### src/rtl/reg_scoreboard_dec.sv
// Register-file write-enable decoder with a pending-write (busy bit) scoreboard.
// Produces RAW stall and WAW issue-ready for decode, and a registered one-hot write enable.
module reg_scoreboard_dec #(
    parameter int ADDR_W   = 5,
    parameter int NUM_REGS = 2**ADDR_W,
    parameter int ZERO_REG = 31
) (
    input  logic                clk,
    input  logic                rst_n,
    input  logic                flush,
    input  logic                iss_valid,
    input  logic [ADDR_W-1:0]   iss_rd,
    output logic                iss_ready,
    input  logic                wb_valid,
    input  logic [ADDR_W-1:0]   wb_rd,
    input  logic [ADDR_W-1:0]   rd_a1,
    input  logic [ADDR_W-1:0]   rd_a2,
    output logic                stall,
    output logic [NUM_REGS-1:0] wb_en,
    output logic [NUM_REGS-1:0] busy_vec,
    output logic                err_spurious
);

    localparam logic [ADDR_W-1:0] ZERO_ADDR = ADDR_W'(ZERO_REG);

    function automatic logic [NUM_REGS-1:0] decode_onehot(
        input logic [ADDR_W-1:0] addr,
        input logic              en
    );
        logic [NUM_REGS-1:0] vec_s;
        if (en) begin
            vec_s = NUM_REGS'(1'b1) << addr;
        end else begin
            vec_s = '0;
        end
        return vec_s;
    endfunction

    // A source is hazardous only if its producer is not writing back this very cycle.
    function automatic logic raw_hit(
        input logic [NUM_REGS-1:0] busy,
        input logic [ADDR_W-1:0]   src,
        input logic                clr,
        input logic [ADDR_W-1:0]   clr_addr
    );
        return (src != ZERO_ADDR) && busy[src] && !(clr && (clr_addr == src));
    endfunction

    logic [NUM_REGS-1:0] busy_r;
    logic [NUM_REGS-1:0] busy_nxt_s;
    logic [NUM_REGS-1:0] wb_en_r;
    logic                err_r;
    logic                wb_clr_s;
    logic                iss_ready_s;
    logic                iss_fire_s;
    logic                stall_s;

    // Hazard detection and issue handshake.
    always_comb begin
        wb_clr_s    = wb_valid && (wb_rd != ZERO_ADDR);
        iss_ready_s = !flush && ((iss_rd == ZERO_ADDR) || !busy_r[iss_rd] ||
                                 (wb_clr_s && (wb_rd == iss_rd)));
        iss_fire_s  = iss_valid && iss_ready_s;
        stall_s     = raw_hit(busy_r, rd_a1, wb_clr_s, wb_rd) ||
                      raw_hit(busy_r, rd_a2, wb_clr_s, wb_rd);
    end

    // Next scoreboard state; set is applied after clear so a new producer wins.
    always_comb begin
        busy_nxt_s = busy_r;
        if (flush) begin
            busy_nxt_s = '0;
        end else begin
            if (wb_clr_s) begin
                busy_nxt_s[wb_rd] = 1'b0;
            end else begin
                busy_nxt_s = busy_r;
            end
            if (iss_fire_s && (iss_rd != ZERO_ADDR)) begin
                busy_nxt_s[iss_rd] = 1'b1;
            end else begin
                busy_nxt_s = busy_nxt_s;
            end
        end
    end

    // Scoreboard, write-enable and sticky error registers; write-backs commit even under flush.
    always_ff @(posedge clk or negedge rst_n) begin
        if (!rst_n) begin
            busy_r  <= '0;
            wb_en_r <= '0;
            err_r   <= 1'b0;
        end else begin
            busy_r  <= busy_nxt_s;
            wb_en_r <= decode_onehot(wb_rd, wb_clr_s);
            if (wb_clr_s && !busy_r[wb_rd] && !flush) begin
                err_r <= 1'b1;
            end else begin
                err_r <= err_r;
            end
        end
    end

    assign iss_ready    = iss_ready_s;
    assign stall        = stall_s;
    assign wb_en        = wb_en_r;
    assign busy_vec     = busy_r;
    assign err_spurious = err_r;

endmodule

### config.mk
export PLATFORM = asap7
export DESIGN_NAME = reg_scoreboard_dec
export DESIGN_NICKNAME = d
export VERILOG_FILES = /design/src/rtl/reg_scoreboard_dec.sv
export SDC_FILE = /design/constraint.sdc
export NUM_CORES = 1
export LEC_CHECK = 0
export BUFFER_PORTS_ARGS = -buffer_cell BUFx2_ASAP7_75t_R
export CAP_MARGIN = 15
export CORE_ASPECT_RATIO = 0.6
export CORE_UTILIZATION = 58
export CORNER = BC
export CTS_CLUSTER_DIAMETER = 20
export DETAILED_ROUTE_END_ITERATION = 12
export GPL_ROUTABILITY_DRIVEN = 0
export PLACE_DENSITY = 0.83
export SKIP_CTS_REPAIR_TIMING = 1
export SLEW_MARGIN = 20
export SYNTH_ARGS = -nofsm -noshare
export SYNTH_HDL_FRONTEND = slang
export SYNTH_SLANG_ARGS = --single-unit
### constraint.sdc
# times in ps, capacitances in fF
create_clock -name clk -period 273 [get_ports clk]
set_clock_uncertainty 5 [all_clocks]
set_input_delay 27.3 -clock clk [delete_from_list [all_inputs] [get_ports clk]]
set_output_delay 27.3 -clock clk [all_outputs]
set_load 0.5 [all_outputs]
==> results of run 1 <==
## layout make-up
class / instances / area [um^2]
Fill cell: 634 / 36.2
Inverter: 104 / 4.64
Timing Repair Buffer: 122 / 9.72
Multi-Input combinational cell: 359 / 37.0
Tie cell: 65 / 2.84
Clock inverter: 5 / 0.656
Tap cell: 62 / 1.81
Clock buffer: 11 / 1.33
Sequential cell: 64 / 24.3
## metal layers
metal  track usage (%)  vias to the layer above  part of all wire [%]
M4                6.74                       82                    19
M6                   0                        0                 0.052
M7                   0                        -                     0
M1                   -                     2125                     -
M2                31.5                     3178                    32
M3                24.7                      691                    45
M5                2.88                        2                   3.1
## placed cells by master (no fill, tap or decap), types with 6 or more instances in the layout
cell type    count
NAND2x1         43
BUFx4            9
AND2x2          55
BUFx3           22
INVx1          100
NOR3x1          13
OR3x1           30
BUFx6f           7
TIEHIx1         64
AO21x1          35
XOR2x2          10
NOR2x1          26
AO21x2          27
OA211x2         44
AND4x1          13
DFFASRHQNx1     64
BUFx2           93
AND3x1          24
OR4x1            6
## cells by family after synthesis
logic type / synth area share [%]
AND/OR/NAND/NOR: 29.1
buffers and inverters: 12.3
AO/OA/AOI/OAI: 20.3
flip-flops: 34.7
XOR/XNOR: 3.44
other: 0.125
## where the power goes
part	total [uW]	internal [uW]	switching, uW
logic	168	69.9	97.7
registers	202	199	3.29
clock network	278	132	147
## how the worst max path moves through the flow
| stage | from | endpoint | slack [ps] | depth (start not counted) |
|---|---|---|---|---|
| after floorplan | busy_vec[7] | iss_ready | 65 | 8 |
| after detailed placement | iss_rd[1] | iss_ready | 31 | 10 |
| after global placement | iss_rd[1] | iss_ready | 34 | 10 |
| final | busy_vec[7] | stall | -9 | 8 |
| after global routing | busy_vec[7] | stall | -15 | 8 |
| after CTS | busy_vec[7] | iss_ready | -12 | 8 |
## worst max-delay path: cells and delay by family (launching register included)
family                 cells  cell delay, ps
AND/OR/NAND/NOR            3              44
buffers and inverters      2              33
AO/OA/AOI/OAI              3              67
flip-flops                 1              57
## synth_stat cells, types with 2 or more instances
| library cell | instances |
|---|---|
| OAI21x1 | 2 |
| BUFx2 | 26 |
| XOR2x2 | 10 |
| BUFx4f | 2 |
| INVx1 | 101 |
| AND4x1 | 13 |
| INVx3 | 2 |
| OA21x2 | 4 |
| AO21x2 | 27 |
| BUFx3 | 8 |
| AOI211x1 | 3 |
| AND2x2 | 55 |
| OA211x2 | 44 |
| AO31x2 | 3 |
| AO21x1 | 35 |
| BUFx6f | 8 |
| AO221x1 | 4 |
| OR5x1 | 2 |
| NOR2x1 | 26 |
| XNOR2x2 | 5 |
| AND2x4 | 2 |
| DFFASRHQNx1 | 64 |
| AO32x1 | 3 |
| NOR3x1 | 13 |
| OR4x1 | 6 |
| AND3x1 | 24 |
| NAND2x1 | 43 |
| OR3x1 | 30 |
## sequential cells by signal, summed over array words and instances, names as in the netlist
name and cells:
wb_en 31, err_spurious 1, busy_vec 32
## metrics by stage
step	instances	setup TNS, ps	cell area, um^2	power [uW]	hold WS [ps]
after global placement	755	0	78.4	367	32.0
after global routing	792	-28.4	82.2	664	0.751
after floorplan	636	0	72.7	340	5.40
after CTS	771	-19.2	80.4	641	-9.64
final	792	-17.3	82.2	648	1.87
after detailed placement	755	0	78.4	369	33.1
==> results by group, run 1 <==
Status
  • Outcome: finished with violations
  • Failing checks: setup timing

Worst hold path
  • Hold Path Stages: 3
  • Hold_sp: flush
  • Hold EP: busy_vec[31]
  • HP Class: primary input to flip-flop

Floorplanning
  • I/O pins: slightly above 90
  • Die area: ~170 um^2
  • Chip Height: 10.5 um
  • Starting density of the core: approximately 60%
  • Die W: approximately 16 um
  • Core Region: between 100 and 150 um^2
  • Row count: 31

Synth
  • Area leader, netlist: DFFASRHQNx1
  • Synth top area share: between 30% and 40%
  • Synthesized area: roughly 70 um^2
  • Ranking of synthesized cells by area: DFFASRHQNx1 35%, OA211x2 7.3%, AND2x2 6.9%
  • Sequential fraction of the synthesis area: a little over a third
  • Synth Instances: 573
  • Post-synth ARST share: 100%
  • Yosys cell types: 36
  • Predominant post-synthesis flop cell: DFFASRHQNx1
  • Post-Synthesis Mean Instance Area: around 0.12 um^2
  • FF+latch count, synth: between 60 and 70
  • Yosys Warn Count: 1

Place
  • Pre-CTS WS: around 31 ps
  • HPWL after detailed placement: between 1000 and 1500 um
  • PortBufs: 90

GRT
  • GRT overflow: 0
  • GRT Total Usage: a little over an eighth
  • First-pass GRT wire length: 2820 um
  • Pin count of the biggest net entering global routing: 65
  • Vias in the first global route: around 5,200

Clocking
  • Root buffer cell: BUFx4
  • Clock Latency Late Sink: between 40 and 50 ps
  • Clock Sinks: 64
  • CTS tree: done
  • CTS max path bufs: 2
  • CTS Buf Count: 9
  • H-Tree Depth: 3
  • Clock transition at path regs: roughly 19 ps

Timing
  • Final Critical Period: 282 ps
  • Final WS setup: -9.25 ps
  • Slew @ Worst Pin: between 100 and 150 ps
  • Final hold vios: 0
  • Final Setup Violations: 2
  • Max-slew headroom: between 60 and 70%
  • RSZ-0062 raised after global routing: yes
  • Final Max Tran Viols: 0
  • Final Cycle Share: 103%
  • Max Fclk: 3540 MHz

Setup path
  • Slowest-stage cell, CP: DFFASRHQNx1
  • Reg-to-Reg End: busy_vec[23]
  • CP cell instances: BUFx3, NAND2x1, OA211x2, OR4x1, AND4x1, OA22x2, AO32x1, BUFx3
  • R2r setup slk: ~42 ps
  • Reg2reg start: busy_vec[3]
  • Startpoint types: flip-flop
  • CP required: between 200 and 250 ps
  • Top cell by count, worst path: BUFx3
  • Crit. End Element: output pin
  • CP max stage delay: between 50 and 60 ps
  • Critical Path AT: ~250 ps
  • Worst Reg-to-Reg Cells: 7
  • Max FO, Critical Path: 4
  • CP Class: flip-flop to output pin

Cells and area
  • Final Util: a little over two thirds
  • Layout cell share with drive strength beyond 1: 40.5%
  • # diodes: 0
  • Final #Nets: 750
  • Synthesis-to-finish area growth: 17.6%

Run
  • Max_cap viols: 0

Power
  • P_leak: around 0.048 uW
  • Maximum VDD drop: roughly 2.4 mV
  • P per Cell Area: ~7900 nW/um^2

Drt
  • Pre-Repair DR Iteration Count: 4
  • Starting DRT DRC Count: between 200 and 250
  • WL M4: around 370 um
  • DRC: 0
  • DR vias: 6,078
  • Wire per inst: roughly 2.4 um
  • Via density: 7.67
  • M3 wire len: around 880 um
  • Routed Antenna Nets: 0
  • WL final: between 1500 and 2000 um
  • M2 wire length: 626 um
(Power assumes the default switching activity.)
==> inputs of run 2 (changes only) <==
- CORE_MARGIN: unset -> 2
- SLEW_MARGIN: 20 -> unset
==> results by group, run 2 (synthesis results as in run 1) <==
Drt
  • Pre-Repair DR Iteration Count: 4
  • DRC: 0
  • Via density: around 7.6
  • DR vias: 6,023
  • Starting DRT DRC Count: about 120
  • Wire per inst: between 2 and 2.5 um
  • Routed Antenna Nets: 0
  • WL final: roughly 1900 um

Timing
  • Slew @ Worst Pin: approximately 130 ps
  • WHS: -0.0370 ps
  • Final Cycle Share: 99.9%
  • Final Max Tran Viols: 0
  • Final Setup Violations: 0
  • Max-slew headroom: roughly 59%
  • Max Fclk: between 3000 and 4000 MHz
  • Final Critical Period: 273 ps
  • RSZ-0062 raised after global routing: yes
  • Final hold vios: 1

Cells and area
  • Multi-input gate area: around 37 um^2
  • Layout cell share with drive strength beyond 1: slightly above 40%
  • Filler cell count: 628
  • Max FFs per register: 32
  • # diodes: 0
  • Most common cell after layout, fill and taps aside: INVx1
  • Most frequent cells in the layout: 99 x INVx1, 92 x BUFx2, 64 x DFFASRHQNx1, 64 x TIEHIx1, 55 x AND2x2
  • Final #Nets: about 760
  • Storage cell area: roughly 24 um^2
  • Synthesis-to-finish area growth: 18.1%

Setup path
  • Slowest-stage cell, CP: DFFASRHQNx1
  • CP max stage delay: around 54 ps
  • Critical Path AT: ~240 ps
  • Top cell by count, worst path: OR3x1
  • CP Class: flip-flop to output pin
  • Crit. End Element: output pin
  • Max FO, Critical Path: 4
  • CP cell instances: INVx1, OA211x2, OR3x1, AND3x1, OR3x1, AO32x1, BUFx3
  • CP required: roughly 240 ps
  • R2r setup slk: a little under 40 ps
  • Startpoint types: flip-flop

Floorplanning
  • Core Region: between 100 and 150 um^2
  • Row count: 30
  • Starting density of the core: approximately 60%
  • Die W: approximately 18 um
  • Die area: ~230 um^2
  • I/O pins: 92
  • Chip Height: approximately 13 um

GRT
  • GRT overflow: 0
  • First-pass GRT wire length: between 2000 and 3000 um
  • Vias in the first global route: approximately 5,000
  • GRT Total Usage: under 10%
  • Pin count of the biggest net entering global routing: 36

Clocking
  • H-Tree Depth: 3
  • Clock transition at path regs: 17 ps
  • CTS tree: done
  • CTS max path bufs: 2
  • Root buffer cell: BUFx4
  • Clock Sinks: 64
  • CTS Buf Count: 9
  • Clock Latency Late Sink: 47 ps

Worst hold path
  • HP Class: primary input to asynchronous set/reset pin

Power
  • Maximum VDD drop: 2.64 mV
  • Total Power: approximately 640 uW
  • P per Cell Area: a little under 8000 nW/um^2
  • P_leak: 0.0495 uW

Place
  • PortBufs: 90
  • HPWL after detailed placement: 1470 um

Status
  • Failing checks: hold timing
  • Outcome: finished with violations

Run
  • Max_cap viols: 0
## run 2: layer usage
metal / up-vias / track usage (%) / part of all wire, % / wire length [um]
M4: 74 / 4.86 / 20 / 377
M1: 2137 / - / - / -
M5: 0 / 2.55 / 4.1 / 79
M2: 3153 / 22.6 / 32 / 602
M3: 659 / 17.8 / 44 / 849
M7: - / 0 / 0 / 0
M6: 0 / 0 / 0 / 0
## run 2: worst max-delay path, delay by kind of cell (launching register included)
family / cells / cell delay [ps]
buffers and inverters: 2 / 31
flip-flops: 1 / 54
AO/OA/AOI/OAI: 2 / 49
AND/OR/NAND/NOR: 3 / 58
## run 2: stage by stage
step / setup TNS [ps] / util [%] / cell area [um^2] / instances / setup WS, ps
floorplan: 0 / - / 72.7 / 636 / 65.5
global placement: 0 / 68.6 / 78.3 / 754 / 32.3
detailed placement: 0 / 68.6 / 78.3 / 754 / 30.4
CTS: -7.93 / 70.1 / 80.0 / 770 / -7.93
global route: -9.10 / 72.3 / 82.6 / 796 / -5.35
finish: 0 / 72.3 / 82.6 / 796 / 0.154
## run 2: power by group
| group | internal, uW | leakage (uW) | switching (uW) | total, uW |
|---|---|---|---|---|
| logic | 70.5 | 0.0417 | 98.5 | 169 |
| clock network | 136 | 0.00137 | 135 | 271 |
| registers | 199 | 0.00641 | 2.83 | 202 |
## run 2: final cells by class
type,count,area share [%]
Multi-Input combinational cell,359,44.8
Sequential cell,64,29.4
Timing Repair Buffer,128,12.5
Inverter,104,5.63
Tie cell,65,3.44
Tap cell,60,2.12
Clock buffer,12,1.75
Clock inverter,4,0.389
## run 2: final timing paths
path / from / endpoint / cells after the start
max: busy_vec[20] / stall / 7
min: rst_n / wb_en[14] / 2
max reg2reg: busy_vec[3] / busy_vec[20] / 8
min reg2reg: err_spurious / err_spurious / 1
max in group asynchronous: rst_n / busy_vec[30] / 3
min in group clk: wb_rd[2] / wb_en[30] / 2
